`src/rtl/serial_sub_pkg.sv`:
```
// serial_sub_pkg: shared state encoding and counter sizing for the bit-serial subtractor.
package serial_sub_pkg;
    typedef enum logic [1:0] {IDLE, RUN, DONE} state_t;
    function automatic int cnt_width(input int w);
        return $clog2(w);
    endfunction
endpackage

```
`src/rtl/full_sub.sv`:
```
// full_sub: one-bit full subtractor cell computing x - y - bin.
module full_sub (
    input  logic x,
    input  logic y,
    input  logic bin,
    output logic d,
    output logic bout
);
    assign d = x ^ y ^ bin;
    assign bout = (~x & y) | (~(x ^ y) & bin);
endmodule

```
`src/rtl/serial_sub.sv`:
```
// serial_sub: LSB-first bit-serial unsigned subtractor with start/busy/done handshake.
module serial_sub #(
    parameter int WIDTH = 8
) (
    input  logic             clk,
    input  logic             rst,
    input  logic             start,
    input  logic [WIDTH-1:0] a,
    input  logic [WIDTH-1:0] b,
    output logic             busy,
    output logic             done,
    output logic [WIDTH-1:0] diff,
    output logic             borrow
);
    import serial_sub_pkg::*;
    localparam int CW = cnt_width(WIDTH);
    localparam logic [CW-1:0] LAST = CW'(WIDTH - 1);
    state_t state, state_next;
    logic [WIDTH-1:0] sa, sb;
    logic [CW-1:0] cnt;
    logic br, d, bout, last;
    full_sub u_fs (.x(sa[0]), .y(sb[0]), .bin(br), .d(d), .bout(bout));
    assign last = cnt == LAST;
    always_comb begin
        state_next = (state == IDLE) ? (start ? RUN : IDLE) :
                     (state == RUN)  ? (last ? DONE : RUN) : IDLE;
        busy = state != IDLE;
        done = state == DONE;
    end
    always_ff @(posedge clk) begin
        if (rst) begin
            state <= IDLE;
            sa <= '0;
            sb <= '0;
            br <= 1'b0;
            cnt <= '0;
            diff <= '0;
            borrow <= 1'b0;
        end else begin
            state <= state_next;
            if (state == IDLE && start) begin
                sa <= a;
                sb <= b;
                br <= 1'b0;
                cnt <= '0;
                diff <= '0;
                borrow <= 1'b0;
            end else if (state == RUN) begin
                sa <= sa >> 1;
                sb <= sb >> 1;
                br <= bout;
                diff <= {d, diff[WIDTH-1:1]};
                cnt <= last ? '0 : cnt + 1'b1;
                // borrow is published only once the final bit is processed
                if (last) borrow <= bout;
            end
        end
    end
endmodule

```
`config.mk`:
```
export PLATFORM = asap7
export DESIGN_NAME = serial_sub
export DESIGN_NICKNAME = d
export VERILOG_FILES = /design/src/rtl/serial_sub_pkg.sv /design/src/rtl/full_sub.sv /design/src/rtl/serial_sub.sv
export SDC_FILE = /design/constraint.sdc
export NUM_CORES = 1
export LEC_CHECK = 0
export BUFFER_PORTS_ARGS = -buffer_cell BUFx4_ASAP7_75t_R
export CORE_MARGIN = 1
export CORE_UTILIZATION = 30
export CORNER = TC
export CTS_BUF_LIST = BUFx8_ASAP7_75t_R
export CTS_CLUSTER_SIZE = 40
export DETAILED_ROUTE_END_ITERATION = 8
export GPL_ROUTABILITY_DRIVEN = 0
export PLACE_DENSITY = 0.52
export SYNTH_ARGS = -nofsm -noshare
export SYNTH_HDL_FRONTEND = slang
export SYNTH_SLANG_ARGS = --single-unit
```
`constraint.sdc`:
```
# times in ps, capacitances in fF
create_clock -name clk -period 170 [get_ports clk]
set_input_delay 34 -clock clk [delete_from_list [all_inputs] [get_ports clk]]
set_output_delay 34 -clock clk [all_outputs]
set_load 2 [all_outputs]
```
`asap7_excerpts/config.mk`:
```
# Some lines of asap7/config.mk
# A value set with ?= is a default, which the design's own settings replace.
export DONT_USE_CELLS          = *x1p*_ASAP7* *xp*_ASAP7*
export DONT_USE_CELLS          += SDF* ICG*
export PLACE_DENSITY ?= 0.60
export MIN_ROUTING_LAYER       ?= M2
export MIN_CLK_ROUTING_LAYER   ?= M4
export MAX_ROUTING_LAYER       ?= M7
```
`asap7_excerpts/tech.lef`:
```
# Some lines of asap7/lef/asap7_tech_1x_201209.lef
LAYER M1
  TYPE ROUTING ;
  DIRECTION VERTICAL ;
  PITCH 0.036 ;
  WIDTH 0.018 ;
END M1
LAYER M2
  TYPE ROUTING ;
  DIRECTION HORIZONTAL ;
  WIDTH 0.018 ;
  PITCH 0.045 0.036 ;
END M2
LAYER M3
  TYPE ROUTING ;
  DIRECTION VERTICAL ;
  PITCH 0.036 ;
  WIDTH 0.018 ;
END M3
LAYER M4
  TYPE ROUTING ;
  DIRECTION HORIZONTAL ;
  PITCH 0.048 ;
  WIDTH 0.024 ;
END M4
LAYER M5
  TYPE ROUTING ;
  DIRECTION VERTICAL ;
  PITCH 0.048 ;
  WIDTH 0.024 ;
END M5
LAYER M6
  TYPE ROUTING ;
  DIRECTION HORIZONTAL ;
  PITCH 0.064 ;
  WIDTH 0.032 ;
END M6
LAYER M7
  TYPE ROUTING ;
  DIRECTION VERTICAL ;
  PITCH 0.064 ;
  WIDTH 0.032 ;
  TYPE ROUTING ;
  DIRECTION VERTICAL ;
END M7
# Some lines of asap7/lef/asap7sc7p5t_28_R_1x_220121a.lef
SITE asap7sc7p5t
  CLASS CORE ;
  SIZE 0.054 BY 0.270 ;
END asap7sc7p5t
```
`asap7_excerpts/setRC.tcl`:
```
# Some lines of asap7/setRC.tcl
# Resistance in kohm and capacitance in fF, per um of wire. Final timing uses extracted values instead.
set_layer_rc -layer M2 -resistance 4.62311E-02 -capacitance 1.84542E-01
set_layer_rc -layer M3 -resistance 3.63251E-02 -capacitance 1.53955E-01
set_layer_rc -layer M4 -resistance 2.03083E-02 -capacitance 1.89434E-01
set_layer_rc -layer M5 -resistance 1.93005E-02 -capacitance 1.71593E-01
set_layer_rc -layer M6 -resistance 1.18619E-02 -capacitance 1.76146E-01
set_layer_rc -layer M7 -resistance 1.25311E-02 -capacitance 1.47030E-01
set_wire_rc -signal -resistance 3.23151E-02 -capacitance 1.73323E-01
set_wire_rc -clock -resistance 5.13971E-02 -capacitance 1.44549E-01
```
`asap7_excerpts/cells.lib`:
```
/* An excerpt, not the whole library; the values are those that the flow read. Cells: for some kinds
   of gate, the type with the most total area after synthesis of run 1. Some cells of the worst
   setup path after layout of run 1 are included. Delay tables are given for some arcs of that path,
   cut to the rows and columns near its slews and loads. Units and nominal conditions, the same in
   each file, are given once. Other cells, attributes and tables are omitted. */
/* asap7/lib/NLDM/asap7sc7p5t_AO_RVT_TT_nldm_211120.lib.gz */
library (asap7sc7p5t_AO_RVT_TT_nldm_211120) {
  delay_model : table_lookup;
  capacitive_load_unit (1,ff);
  leakage_power_unit : "1pW";
  time_unit : "1ps";
  voltage_unit : "1V";
  input_threshold_pct_fall : 50;
  input_threshold_pct_rise : 50;
  nom_temperature : 25;
  nom_voltage : 0.7;
  output_threshold_pct_fall : 50;
  output_threshold_pct_rise : 50;
  slew_lower_threshold_pct_fall : 10;
  slew_lower_threshold_pct_rise : 10;
  slew_upper_threshold_pct_fall : 90;
  slew_upper_threshold_pct_rise : 90;
  operating_conditions (PVT_0P7V_25C) {
    process : 1;
    temperature : 25;
    voltage : 0.7;
  }
  cell (AO32x1_ASAP7_75t_R) {
    area : 0.11664;
    leakage_power () {
      value : 118.948;
    }
    pin (Y) {
      direction : output;
      function : "(A1 * A2 * A3) + (B1 * B2)";
      max_capacitance : 46.08;
    }
    pin (A1) {
      direction : input;
      capacitance : 0.502399;
    }
    pin (A2) {
      direction : input;
      capacitance : 0.416872;
    }
    pin (A3) {
      direction : input;
      capacitance : 0.465327;
    }
    pin (B1) {
      direction : input;
      capacitance : 0.443051;
    }
    pin (B2) {
      direction : input;
      capacitance : 0.401133;
    }
  }
}
/* asap7/lib/NLDM/asap7sc7p5t_INVBUF_RVT_TT_nldm_220122.lib.gz */
library (asap7sc7p5t_INVBUF_RVT_TT_nldm_211120) {
  lu_table_template (delay_template_7x7_x1) {
    variable_1 : input_net_transition;
    variable_2 : total_output_net_capacitance;
  }
  cell (BUFx3_ASAP7_75t_R) {
    area : 0.08748;
    pin (Y) {
      direction : output;
      function : "A";
      max_capacitance : 92.16;
      timing () {
        related_pin : "A";
        timing_sense : positive_unate;
        timing_type : combinational;
        cell_fall (delay_template_7x7_x1) {
          index_1 ("20, 40, 80");
          index_2 ("1.44, 2.88, 5.76");
          values ( \
            "22.0225, 24.2364, 27.9728", \
            "28.2286, 30.5576, 34.4179", \
            "36.802, 39.3076, 43.3931" \
          );
        }
      }
    }
    pin (A) {
      direction : input;
      capacitance : 0.62959;
    }
  }
  cell (BUFx6f_ASAP7_75t_R) {
    area : 0.1458;
    pin (Y) {
      direction : output;
      function : "A";
      max_capacitance : 184.32;
      timing () {
        related_pin : "A";
        timing_sense : positive_unate;
        timing_type : combinational;
        cell_rise (delay_template_7x7_x1) {
          index_1 ("5, 10, 20, 40");
          index_2 ("2.88, 5.76");
          values ( \
            "14.6889, 17.1104", \
            "16.4199, 18.8364", \
            "19.7255, 22.1322", \
            "24.7103, 27.1907" \
          );
        }
      }
    }
    pin (A) {
      direction : input;
      capacitance : 1.20287;
    }
  }
}
/* asap7/lib/NLDM/asap7sc7p5t_SEQ_RVT_TT_nldm_220123.lib */
library (asap7sc7p5t_SEQ_RVT_TT_nldm_220123) {
  lu_table_template (delay_template_7x7) {
    variable_1 : input_net_transition;
    variable_2 : total_output_net_capacitance;
  }
  cell (DFFHQNx1_ASAP7_75t_R) {
    area : 0.2916;
    leakage_power () {
      value : 229.737;
    }
    pin (QN) {
      direction : output;
      function : "IQN";
      max_capacitance : 46.08;
      timing () {
        related_pin : "CLK";
        timing_sense : non_unate;
        timing_type : rising_edge;
        cell_fall (delay_template_7x7) {
          index_1 ("10, 20, 40");
          index_2 ("1.44, 2.88, 5.76");
          values ( \
            "52.3665, 60.6831, 73.1098", \
            "55.6394, 63.9543, 76.3841", \
            "61.2689, 69.5821, 82.014" \
          );
        }
      }
    }
    pin (CLK) {
      direction : input;
      capacitance : 0.474736;
    }
    pin (D) {
      direction : input;
      capacitance : 0.558822;
    }
    ff (IQN,IQNN) {
      clocked_on : "CLK";
      next_state : "!D";
    }
  }
}
/* asap7/lib/NLDM/asap7sc7p5t_SIMPLE_RVT_TT_nldm_211120.lib.gz */
library (asap7sc7p5t_SIMPLE_RVT_TT_nldm_211120) {
  lu_table_template (delay_template_7x7_x1) {
    variable_1 : input_net_transition;
    variable_2 : total_output_net_capacitance;
  }
  cell (NAND2x1_ASAP7_75t_R) {
    area : 0.08748;
    leakage_power () {
      value : 91.2355;
    }
    pin (Y) {
      direction : output;
      function : "(!A) + (!B)";
      max_capacitance : 46.08;
    }
    pin (A) {
      direction : input;
      capacitance : 0.990183;
    }
    pin (B) {
      direction : input;
      capacitance : 0.990331;
    }
  }
  cell (NAND2x2_ASAP7_75t_R) {
    area : 0.1458;
    pin (Y) {
      direction : output;
      function : "(!A) + (!B)";
      max_capacitance : 92.16;
      timing () {
        related_pin : "A";
        timing_sense : negative_unate;
        timing_type : combinational;
        cell_rise (delay_template_7x7_x1) {
          index_1 ("5, 10, 20");
          index_2 ("1.44, 2.88");
          values ( \
            "10.308, 13.3441", \
            "12.0015, 14.9962", \
            "15.6461, 18.69" \
          );
        }
      }
    }
    pin (A) {
      direction : input;
      capacitance : 1.92205;
    }
    pin (B) {
      direction : input;
      capacitance : 2.03952;
    }
  }
}
```
Cells and area after synthesis of run 1, for the excerpt's cell types
instances and area
  cell                           count  area (um^2)
  DFFHQNx1                       31     9.040
  NAND2x1                        29     2.537
  AO32x1                         11     1.283
  BUFx6f                         8      1.166
  BUFx3                          1      0.087
  types not in the excerpt (20)  79     7.246
  all cells                      159    21.360

Cell delays on the worst setup path of the routed design of run 1
Extracted parasitics: loads include the wires, and delays are computed at the effective capacitance, not at the whole load.

launch
  path type = register to output
  launch clock arrival = 46.2 ps

arc by arc
  cell      pins       edge in and out  wire delay to the input (ps)  input transition (ps)  output load (fF)  cell delay (ps)
  DFFHQNx1  CLK to QN  rise to fall     0.0                           13.6                   3.62              64.9
  BUFx3     A to Y     fall to fall     0.3                           40.8                   2.61              30.2
  NAND2x2   A to Y     fall to rise     0.2                           11.8                   2.07              13.9
  BUFx6f    A to Y     rise to rise     0.2                           16.1                   2.26              17.9

at the end point
  arrival = 174.0 ps
  required time = 136.0 ps
  path slack = -38.0 ps

==> results of run 1 <==
-- kinds of logic (layout without fill, tap and decap cells) --
family	after synthesis	after routing	synth area share
buf+inv	28	95	0.1038
simple gates	59	64	0.2539
compound gates	39	39	0.2020
xor+xnor	1	1	0.007509
fa+ha+maj	1	1	0.009556
flops	31	31	0.4232
-- what timing repair did --
action / CTS / global route
pin swaps: 16 / 17
resized for setup: 35 / 8
setup buffers: 15 / 3
endpoints found under the setup margin: 42 / 39
cloned: 5 / 1
-- critical path, delay by kind of cell, from the launching register on --
family                 cells  cell delay (ps)
DFF                        1               65
buffers and inverters      2               48
and+or+nand+nor            1               14
-- worst paths after layout --
kind / slack [ps] / from / depth (start not counted) / to
setup / recovery: -38 / state[1]$_SDFF_PP0_ / 3 / busy
hold / removal: 19 / b[7] / 3 / sb[7]$_SDFFE_PP0P_
setup reg to reg: -37 / state[1]$_SDFF_PP0_ / 6 / sb[4]$_SDFFE_PP0P_
hold reg to reg: 67 / sb[7]$_SDFFE_PP0P_ / 2 / sb[7]$_SDFFE_PP0P_
-- cell type report --
class / count / area [um^2] / area share
clock buffers: 7 / 1.225 / 0.03843
clock inverters: 1 / 0.04374 / 0.001372
flip-flops and latches: 31 / 9.040 / 0.2836
inverters: 16 / 0.7873 / 0.02470
repair buffers: 71 / 7.815 / 0.2452
multi-input cells: 105 / 11.21 / 0.3518
well taps: 60 / 1.750 / 0.05489
-- Yosys cell counts (2+ instances only) --
library cell,number
AOI21x1_ASAP7_75t_R,2
AND3x1_ASAP7_75t_R,2
NOR2x1_ASAP7_75t_R,4
DFFHQNx1_ASAP7_75t_R,31
AND2x2_ASAP7_75t_R,14
OA222x2_ASAP7_75t_R,2
BUFx2_ASAP7_75t_R,3
BUFx6f_ASAP7_75t_R,8
AO32x1_ASAP7_75t_R,11
INVx1_ASAP7_75t_R,15
OA21x2_ASAP7_75t_R,2
OA211x2_ASAP7_75t_R,10
AO21x1_ASAP7_75t_R,11
NAND2x1_ASAP7_75t_R,29
OR3x1_ASAP7_75t_R,5
-- power by group through the flow --
stage          Combinational [mW]  Clock, mW  Sequential (mW)
6_report                    0.135      0.218            0.248
2_1_floorplan              0.0801          0            0.253
3_3_place_gp                0.107          0            0.254
5_1_grt                     0.140      0.226            0.249
3_5_place_dp                0.108          0            0.254
4_1_cts                     0.130      0.220            0.248
-- routing by layer --
| metal | vias to the layer above | track usage |
|---|---|---|
| M1 | 682 | - |
| M3 | 74 | 0.1037 |
| M2 | 903 | 0.1110 |
| M4 | 15 | 0.02476 |
| M5 | 0 | 0.01729 |
| M7 | - | 0 |
| M6 | 0 | 0 |
-- flip-flops by register name, summed over array words and instances, names as in the netlist --
name,count
state,2
sa,8
borrow,1
br,1
cnt,3
sb,8
diff,8
==> impl_metrics.sql, run 1 <==
INSERT INTO impl_metrics (metric_group, metric, value, unit) VALUES
('critical_path', 'worstSetupEndpointType', 'output port', ''),
('timing', 'timing_limited_maximum_frequency', '4809', 'MHz'),
('hold_path', 'min-delay-path-class', 'in2reg', ''),
('critical_path', 'setup.worst_path.start_class', 'flip-flop', ''),
('clock_tree', 'clock_tree.htree_level_count', '2', ''),
('floorplanning', 'placement_rows', '30', ''),
('clock_tree', 'ctsLongestPathBuffers', '2', ''),
('layout', 'nNetsFinal', '250', ''),
('floorplanning', 'die-width', '10.44', 'um'),
('synth', 'async_flop_share', '0', ''),
('drt', 'routed-wl-m3', '219', 'um'),
('timing', 'timing.final.ws_setup', '-37.95', 'ps'),
('synth', 'dominantRegCellSynth', 'DFFHQNx1_ASAP7_75t_R', ''),
('timing', 'setup_viol_count_final', '34', ''),
('drt', 'dr_total_vias', '1674', ''),
('synth', 'yosys_register_bits', '31', ''),
('clock_tree', 'clkTransAtPathRegs', '14', 'ps'),
('run_status', 'status', 'finished, violations left', ''),
('synth', 'yosys-top-cells-area', 'DFFHQNx1_ASAP7_75t_R, NAND2x1_ASAP7_75t_R, AO32x1_ASAP7_75t_R', ''),
('layout', 'core_utilization_of_the_finished_layout', '0.4701', ''),
('power_and_ir_drop', 'total_power', '600.8', 'uW'),
('drt', 'route.detailed.wl_per_inst', '1.570', 'um'),
('synth', 'yosys.cell_types.count', '25', ''),
('floorplanning', 'pin_count', '30', ''),
('power_and_ir_drop', 'cellLeakagePower', '33.09', 'nW'),
('power_and_ir_drop', 'power_report.internal_total', '456.2', 'uW'),
('drt', 'drt_pass1_iterations', '4', ''),
('floorplanning', 'start_util', '0.3151', ''),
('global_routing', 'first_global_vias', '1673', ''),
('layout', 'layoutNonFillerInstCount', '291', ''),
('power_and_ir_drop', 'swShare', '0.2406', ''),
('global_routing', 'global_route.overflow_total', '0', ''),
('critical_path', 'critical_path_arrival', '174', 'ps'),
('placed_design', 'place_worst_setup_slack', '-34.31', 'ps'),
('timing', 'rsz_0062_raised_after_global_routing', 'true', ''),
('power_and_ir_drop', 'pwr_density_cell', '18850', 'nW/um^2'),
('floorplanning', 'floorplan.core_area', '67.80', 'um^2'),
('power_and_ir_drop', 'combinationalPowerShare', '0.224', ''),
('layout', 'insertedDiodeCount', '0', ''),
('timing', 'final_worst_clock_skew', '2.224', 'ps'),
('critical_path', 'cpPeakStageDelay', '65', 'ps'),
('critical_path', 'worstPathMaxFanout', '4', ''),
('layout', 'post_route_cells_drive_above_1_share', '0.5325', ''),
('clock_tree', 'tritoncts', 'built', ''),
('timing', 'number_of_endpoints_with_negative_hold_slack_in_the_final_report', '0', ''),
('floorplanning', 'die_height', '10.44', 'um'),
('clock_tree', 'root_buffer', 'BUFx8_ASAP7_75t_R', ''),
('drt', 'wire_length_reported_by_the_detailed_router', '457', 'um'),
('drt', 'top_layer', 'M5', ''),
('placed_design', 'placed_area', '26.90', 'um^2'),
('critical_path', 'crit_chain', 'BUFx3 -> NAND2x2 -> BUFx6f', ''),
('clock_tree', 'worst_skew_pair.late_latency', '47', 'ps'),
('critical_path', 'critical-path-slowest-cell', 'DFFHQNx1_ASAP7_75t_R', ''),
('timing', 'final_min_period_over_clock_period', '1.223', ''),
('global_routing', 'globalRouteTotalUtil', '0.05267', ''),
('synth', 'synth_top_cell_area_share', '0.4232', ''),
('power_and_ir_drop', 'share_seq_of_total_power', '0.413', ''),
('drt', 'm2_length', '186', 'um'),
('layout', 'final_design_area_no_fill', '31.87', 'um^2'),
('timing', 'final-max-slew-violation-count', '0', ''),
('run_status', 'failed_checks', 'setup timing', ''),
('floorplanning', 'die_area', '108.9', 'um^2'),
('timing', 'timing.final.crit_period', '208.0', 'ps'),
('timing', 'worstMarginPinSlew', '44.21', 'ps'),
('placed_design', 'dp_cells', '259', ''),
('layout', 'layout_common_cells', 'DFFHQNx1_ASAP7_75t_R, BUFx3_ASAP7_75t_R, NAND2x1_ASAP7_75t_R', ''),
('clock_tree', 'cts.sink_count', '31', ''),
('drt', 'vias_per_cell', '5.753', ''),
('clock_tree', 'cts_buffers', '5', ''),
('synth', 'ys_warn_count', '1', ''),
('clock_tree', 'ctsHoldBuffers', '0', '');
Note: power is estimated with default switching activity, not from simulation.
==> run 2, diff against run 1 <==
--- a/config.mk
+++ b/config.mk
@@ -6,7 +6,7 @@
 export NUM_CORES = 1
 export LEC_CHECK = 0
 export BUFFER_PORTS_ARGS = -buffer_cell BUFx4_ASAP7_75t_R
-export CORE_MARGIN = 1
+export CORE_MARGIN = 1.5
 export CORE_UTILIZATION = 30
 export CORNER = TC
 export CTS_BUF_LIST = BUFx8_ASAP7_75t_R
==> impl_metrics.sql, run 2 (synthesized netlist as in run 1, its figures left out) <==
INSERT INTO impl_metrics (metric_group, metric, value, unit) VALUES
('drt', 'drt_pass1_iterations', '3', ''),
('floorplanning', 'start_util', '0.3130', ''),
('power_and_ir_drop', 'cellLeakagePower', '33.40', 'nW'),
('timing', 'timing.final.crit_period', '206.0', 'ps'),
('layout', 'largestRegisters', 'diff: 8 flops, sa: 8 flops, sb: 8 flops', ''),
('drt', 'route.detailed.wl_per_inst', '1.624', 'um'),
('critical_path', 'timing_worst_setup_path_type', 'reg2out', ''),
('floorplanning', 'die-width', '11.44', 'um'),
('drt', 'routed-wl-m3', '221', 'um'),
('global_routing', 'largest_net_degree_at_the_start_of_global_routing', '11', ''),
('clock_tree', 'root_buffer', 'BUFx8_ASAP7_75t_R', ''),
('timing', 'rsz_0062_raised_after_global_routing', 'true', ''),
('critical_path', 'worstSetupEndpointType', 'output port', ''),
('layout', 'final_layout_fill_cell_count', '365', ''),
('timing', 'timing_limited_maximum_frequency', '4854', 'MHz'),
('power_and_ir_drop', 'total_power', '585.4', 'uW'),
('floorplanning', 'floorplan.core_area', '68.23', 'um^2'),
('drt', 'vias_per_cell', '5.734', ''),
('floorplanning', 'pin_count', '30', ''),
('layout', 'insertedDiodeCount', '0', ''),
('drt', 'm2_length', '197', 'um'),
('clock_tree', 'ctsHoldBuffers', '0', ''),
('critical_path', 'crit_chain', 'BUFx3 -> AND2x4 -> BUFx6f', ''),
('global_routing', 'first_global_vias', '1612', ''),
('drt', 'drc_errors', '0', ''),
('run_status', 'status', 'finished, violations left', ''),
('layout', 'post_route_cells_drive_above_1_share', '0.5391', ''),
('clock_tree', 'clock_tree.htree_level_count', '2', ''),
('power_and_ir_drop', 'pwr_density_cell', '18420', 'nW/um^2'),
('critical_path', 'cpPeakStageDelay', '61', 'ps'),
('hold_path', 'min-delay-path-class', 'in2reg', ''),
('timing', 'final_worst_clock_skew', '1.941', 'ps'),
('floorplanning', 'die_area', '130.8', 'um^2'),
('placed_design', 'dp.final_hpwl', '311.4', 'um'),
('timing', 'timing.final.ws_setup', '-36.00', 'ps'),
('drt', 'ant_nets', '0', ''),
('job', 'drv.max_cap_violation_count', '0', ''),
('critical_path', 'critical_path_arrival', '172', 'ps'),
('critical_path', 'setup.worst_path.start_class', 'flip-flop', ''),
('drt', 'length_of_routed_m4_wiring', '38', 'um'),
('timing', 'worstMarginPinSlew', '40.59', 'ps'),
('floorplanning', 'placement_rows', '30', ''),
('layout', 'syn_to_final_growth', '48.80', '%'),
('layout', 'core_utilization_of_the_finished_layout', '0.4658', ''),
('critical_path', 'critical-path-slowest-cell', 'DFFHQNx1_ASAP7_75t_R', ''),
('timing', 'final_min_period_over_clock_period', '1.212', ''),
('clock_tree', 'worst_skew_pair.late_latency', '47', 'ps'),
('global_routing', 'global_route.overflow_total', '0', ''),
('timing', 'final-max-slew-violation-count', '0', ''),
('critical_path', 'cpLargestDelayFamily', 'flip-flops', ''),
('layout', 'layout_common_cells', 'DFFHQNx1_ASAP7_75t_R, BUFx3_ASAP7_75t_R, NAND2x1_ASAP7_75t_R', ''),
('run_status', 'failed_checks', 'setup timing', ''),
('drt', 'drt_first_iter_violations', '53', ''),
('placed_design', 'dp_cells', '255', ''),
('clock_tree', 'clkTransAtPathRegs', '15', 'ps'),
('layout', 'nNetsFinal', '249', ''),
('drt', 'dr_total_vias', '1663', ''),
('drt', 'wire_length_reported_by_the_detailed_router', '471', 'um'),
('power_and_ir_drop', 'vdd_ir_drop_max', '4.145', 'mV'),
('critical_path', 'worstPathRequired', '136', 'ps'),
('floorplanning', 'die_height', '11.44', 'um'),
('global_routing', 'grt_first_pass_wirelength', '760', 'um'),
('timing', 'max_slew_margin', '0.8731', ''),
('layout', 'commonest_non_fill_non_tap_cell_in_the_layout', 'DFFHQNx1_ASAP7_75t_R', ''),
('global_routing', 'globalRouteTotalUtil', '0.04502', ''),
('timing', 'number_of_endpoints_with_negative_hold_slack_in_the_final_report', '0', ''),
('clock_tree', 'cts.sink_count', '31', ''),
('clock_tree', 'cts_buffers', '5', ''),
('clock_tree', 'ctsLongestPathBuffers', '2', ''),
('critical_path', 'worstPathMaxFanout', '4', ''),
('critical_path', 'worst-path-buf-inv', '2', ''),
('timing', 'setup_viol_count_final', '33', ''),
('layout', 'layoutNonFillerInstCount', '290', ''),
('clock_tree', 'tritoncts', 'built', ''),
('placed_design', 'port-buffer-count', '29', '');
## run 2: what timing repair did
action	4_1_cts	5_1_grt
pin swaps	15	8
setup buffers	16	3
resized for setup	34	7
cloned	8	0
setup endpoints to repair	42	38
## run 2: path summary, 6_finish.rpt
| check | from | to | slack, ps | cells past startpoint |
|---|---|---|---|---|
| min reg2reg | sb[7]$_SDFFE_PP0P_ | sb[7]$_SDFFE_PP0P_ | 67 | 2 |
| max reg2reg | state[0]$_SDFF_PP0_ | sb[7]$_SDFFE_PP0P_ | -33 | 5 |
| min | b[7] | sb[7]$_SDFFE_PP0P_ | 18 | 3 |
| max | state[0]$_SDFF_PP0_ | done | -36 | 3 |
## run 2: cell type report
class,instances,area (um^2),area share
Sequential cell,31,9.040,0.2844
Multi-Input combinational cell,105,11.27,0.3546
Timing Repair Buffer,70,7.757,0.2440
Clock inverter,2,0.1312,0.004128
Tap cell,60,1.750,0.05505
Clock buffer,6,1.050,0.03303
Inverter,16,0.7873,0.02477
## run 2: metrics by stage
step | area (um^2) | worst slack (ps) | TNS, ps | hold WS (ps)
after global placement | 26.61 | -32.07 | -906.7 | 66.96
final | 31.78 | -36.00 | -905.8 | 18.04
after global routing | 31.78 | -40.65 | -1081 | 17.65
after detailed placement | 26.61 | -35.00 | -971.0 | 67.48
after CTS | 31.23 | -37.19 | -855.7 | 17.69
after floorplan | 21.42 | -24.00 | -506.6 | 43.51
## run 2: report_power, final
part	switching [mW]	internal [mW]	total (mW)
sequential	0.0106	0.238	0.248
combinational	0.0562	0.0757	0.132
clock	0.0819	0.123	0.205
total	0.149	0.437	0.585
## run 2: worst min-delay path, delay by kind of cell
family | cells | cell delay [ps]
buffers and inverters | 1 | 22
AND/OR/NAND/NOR | 1 | 13
AO/OA/AOI/OAI | 1 | 10
## run 2: metal layers
layer  track usage  share of wire
M7               0              0
M6               0              0
M5         0.01356          0.028
M4         0.02122          0.081
M3         0.08774           0.47
M2         0.09677           0.42
==> run 3, diff against run 2 <==
--- a/config.mk
+++ b/config.mk
@@ -6,14 +6,15 @@
 export NUM_CORES = 1
 export LEC_CHECK = 0
 export BUFFER_PORTS_ARGS = -buffer_cell BUFx4_ASAP7_75t_R
+export CAP_MARGIN = 0
 export CORE_MARGIN = 1.5
-export CORE_UTILIZATION = 30
+export CORE_UTILIZATION = 50
 export CORNER = TC
 export CTS_BUF_LIST = BUFx8_ASAP7_75t_R
 export CTS_CLUSTER_SIZE = 40
 export DETAILED_ROUTE_END_ITERATION = 8
 export GPL_ROUTABILITY_DRIVEN = 0
-export PLACE_DENSITY = 0.52
+export PLACE_DENSITY = 0.77
 export SYNTH_ARGS = -nofsm -noshare
 export SYNTH_HDL_FRONTEND = slang
 export SYNTH_SLANG_ARGS = --single-unit
==> impl_metrics.sql, run 3 (synthesized netlist as in run 1, its figures left out) <==
INSERT INTO impl_metrics (metric_group, metric, value, unit) VALUES
('run_status', 'status', 'finished, violations left', ''),
('run_status', 'failed_checks', 'setup timing', ''),
('timing', 'number_of_endpoints_with_negative_hold_slack_in_the_final_report', '0', ''),
('floorplanning', 'pin_count', '30', ''),
('critical_path', 'worstPathRequired', '212', 'ps'),
('floorplanning', 'die_height', '9.536', 'um'),
('layout', 'insertedDiodeCount', '0', ''),
('timing', 'final_worst_clock_skew', '1.812', 'ps'),
('layout', 'nNetsFinal', '242', ''),
('drt', 'drt_first_iter_violations', '31', ''),
('drt', 'length_of_routed_m4_wiring', '51', 'um'),
('floorplanning', 'die_area', '90.94', 'um^2'),
('timing', 'timing.final.crit_period', '204.5', 'ps'),
('clock_tree', 'worst_skew_pair.late_latency', '47', 'ps'),
('drt', 'dr_total_vias', '1661', ''),
('placed_design', 'port-buffer-count', '29', ''),
('power_and_ir_drop', 'pwr_density_cell', '19620', 'nW/um^2'),
('clock_tree', 'ctsLongestPathBuffers', '2', ''),
('clock_tree', 'cts_buffers', '5', ''),
('power_and_ir_drop', 'total_power', '591.5', 'uW'),
('layout', 'layout_common_cells', 'DFFHQNx1_ASAP7_75t_R, BUFx3_ASAP7_75t_R, NAND2x1_ASAP7_75t_R', ''),
('layout', 'syn_to_final_growth', '41.16', '%'),
('floorplanning', 'placement_rows', '23', ''),
('global_routing', 'first_global_vias', '1624', ''),
('timing', 'finalHoldWorstSlack', '18.97', 'ps'),
('hold_path', 'min-delay-path-class', 'in2reg', ''),
('placed_design', 'place_worst_setup_slack', '-34.55', 'ps'),
('clock_tree', 'tritoncts', 'built', ''),
('drt', 'm2_length', '169', 'um'),
('clock_tree', 'clkTransAtPathRegs', '14', 'ps'),
('global_routing', 'global_route.overflow_total', '0', ''),
('power_and_ir_drop', 'vdd_ir_drop_max', '7.187', 'mV'),
('clock_tree', 'cts.sink_count', '31', ''),
('timing', 'final_min_period_over_clock_period', '1.203', ''),
('critical_path', 'worstPathMaxFanout', '8', ''),
('critical_path', 'critical_path_arrival', '246', 'ps'),
('placed_design', 'dp.final_hpwl', '314.3', 'um'),
('critical_path', 'worstSetupEndpointType', 'flip-flop', ''),
('clock_tree', 'ctsHoldBuffers', '0', ''),
('layout', 'core_utilization_of_the_finished_layout', '0.7493', ''),
('timing', 'timing.final.ws_setup', '-34.54', 'ps'),
('timing', 'max_slew_margin', '0.8517', ''),
('drt', 'drt_pass1_iterations', '2', ''),
('job', 'drv.max_cap_violation_count', '0', ''),
('timing', 'rsz_0062_raised_after_global_routing', 'true', ''),
('timing', 'setup_viol_count_final', '34', ''),
('timing', 'final-max-slew-violation-count', '0', ''),
('global_routing', 'largest_net_degree_at_the_start_of_global_routing', '13', ''),
('drt', 'drc_errors', '0', ''),
('global_routing', 'globalRouteTotalUtil', '0.06602', ''),
('floorplanning', 'floorplan.core_area', '40.24', 'um^2'),
('drt', 'wire_length_reported_by_the_detailed_router', '480', 'um'),
('drt', 'routed-wl-m3', '242', 'um'),
('timing', 'worstMarginPinSlew', '47.45', 'ps'),
('floorplanning', 'start_util', '0.5308', ''),
('power_and_ir_drop', 'cellLeakagePower', '30.78', 'nW'),
('timing', 'timing_limited_maximum_frequency', '4889', 'MHz'),
('drt', 'vias_per_cell', '6.175', ''),
('floorplanning', 'die-width', '9.536', 'um'),
('clock_tree', 'root_buffer', 'BUFx8_ASAP7_75t_R', ''),
('critical_path', 'setup.worst_path.start_class', 'flip-flop', ''),
('drt', 'ant_nets', '0', ''),
('layout', 'largestRegisters', 'diff: 8 flops, sa: 8 flops, sb: 8 flops', ''),
('layout', 'post_route_cells_drive_above_1_share', '0.5247', ''),
('layout', 'commonest_non_fill_non_tap_cell_in_the_layout', 'DFFHQNx1_ASAP7_75t_R', ''),
('drt', 'route.detailed.wl_per_inst', '1.784', 'um'),
('clock_tree', 'clock_tree.htree_level_count', '2', ''),
('critical_path', 'timing_worst_setup_path_type', 'reg2reg', ''),
('global_routing', 'grt_first_pass_wirelength', '744', 'um');
run 3: cell count changes in the layout (fill, tap and decap cells not counted), sizes merged:
cell / delta
NOR2: -2
INV: -1
BUF: -4
run 3: cell type report:
class                      count  area [um^2]
multi-input combinational    103        10.86
fill                         187        10.09
sequential                    31        9.040
timing repair buffer          65        6.809
tap                           46        1.341
clock buffer                   7        1.225
inverter                      16       0.8311
clock inverter                 1      0.04374
run 3: worst paths after layout:
| check | start | end | slack (ps) | depth (start not counted) |
|---|---|---|---|---|
| max | state[1]$_SDFF_PP0_ | br$_SDFFE_PP0P_ | -35 | 5 |
| min | b[7] | sb[7]$_SDFFE_PP0P_ | 19 | 3 |
| max reg2reg | state[1]$_SDFF_PP0_ | br$_SDFFE_PP0P_ | -35 | 5 |
| min reg2reg | sa[7]$_SDFFE_PP0P_ | sa[7]$_SDFFE_PP0P_ | 68 | 2 |
run 3: power by group:
part           leakage (nW)  switching [mW]  internal (mW)
clock network          1.70          0.0763          0.140
registers              6.93          0.0100          0.238
logic                  22.2          0.0548         0.0724
run 3: metal layers:
metal  part of all wire  vias up  GRT usage
M6                    0        0          0
M3                 0.50       98     0.1340
M7                    0        -          0
M2                 0.35      882     0.1320
M4                 0.11       17    0.03285
M1                    -      664          -
M5                0.031        0    0.02270
run 3: what timing repair did:
action	4_1_cts	5_1_grt
pin swaps	12	6
cloned	5	0
setup buffers	13	3
resized for setup	25	5
endpoints found under the setup margin	42	38
run 3: through the flow:
stage               cells  instance area, um^2  TNS (ps)
floorplan             159                21.42    -506.6
global placement      240                26.05    -874.0
detailed placement    240                26.05    -932.0
CTS                   266                29.77    -857.2
global route          269                30.15     -1148
finish                269                30.15    -982.5
run 3: critical path: stages, from the launching register on:
cell and delay [ps]:
DFFHQNx1_ASAP7_75t_R 62, BUFx3_ASAP7_75t_R 29, BUFx6f_ASAP7_75t_R 22, BUFx3_ASAP7_75t_R 25, AO21x1_ASAP7_75t_R 23, OA211x2_ASAP7_75t_R 38
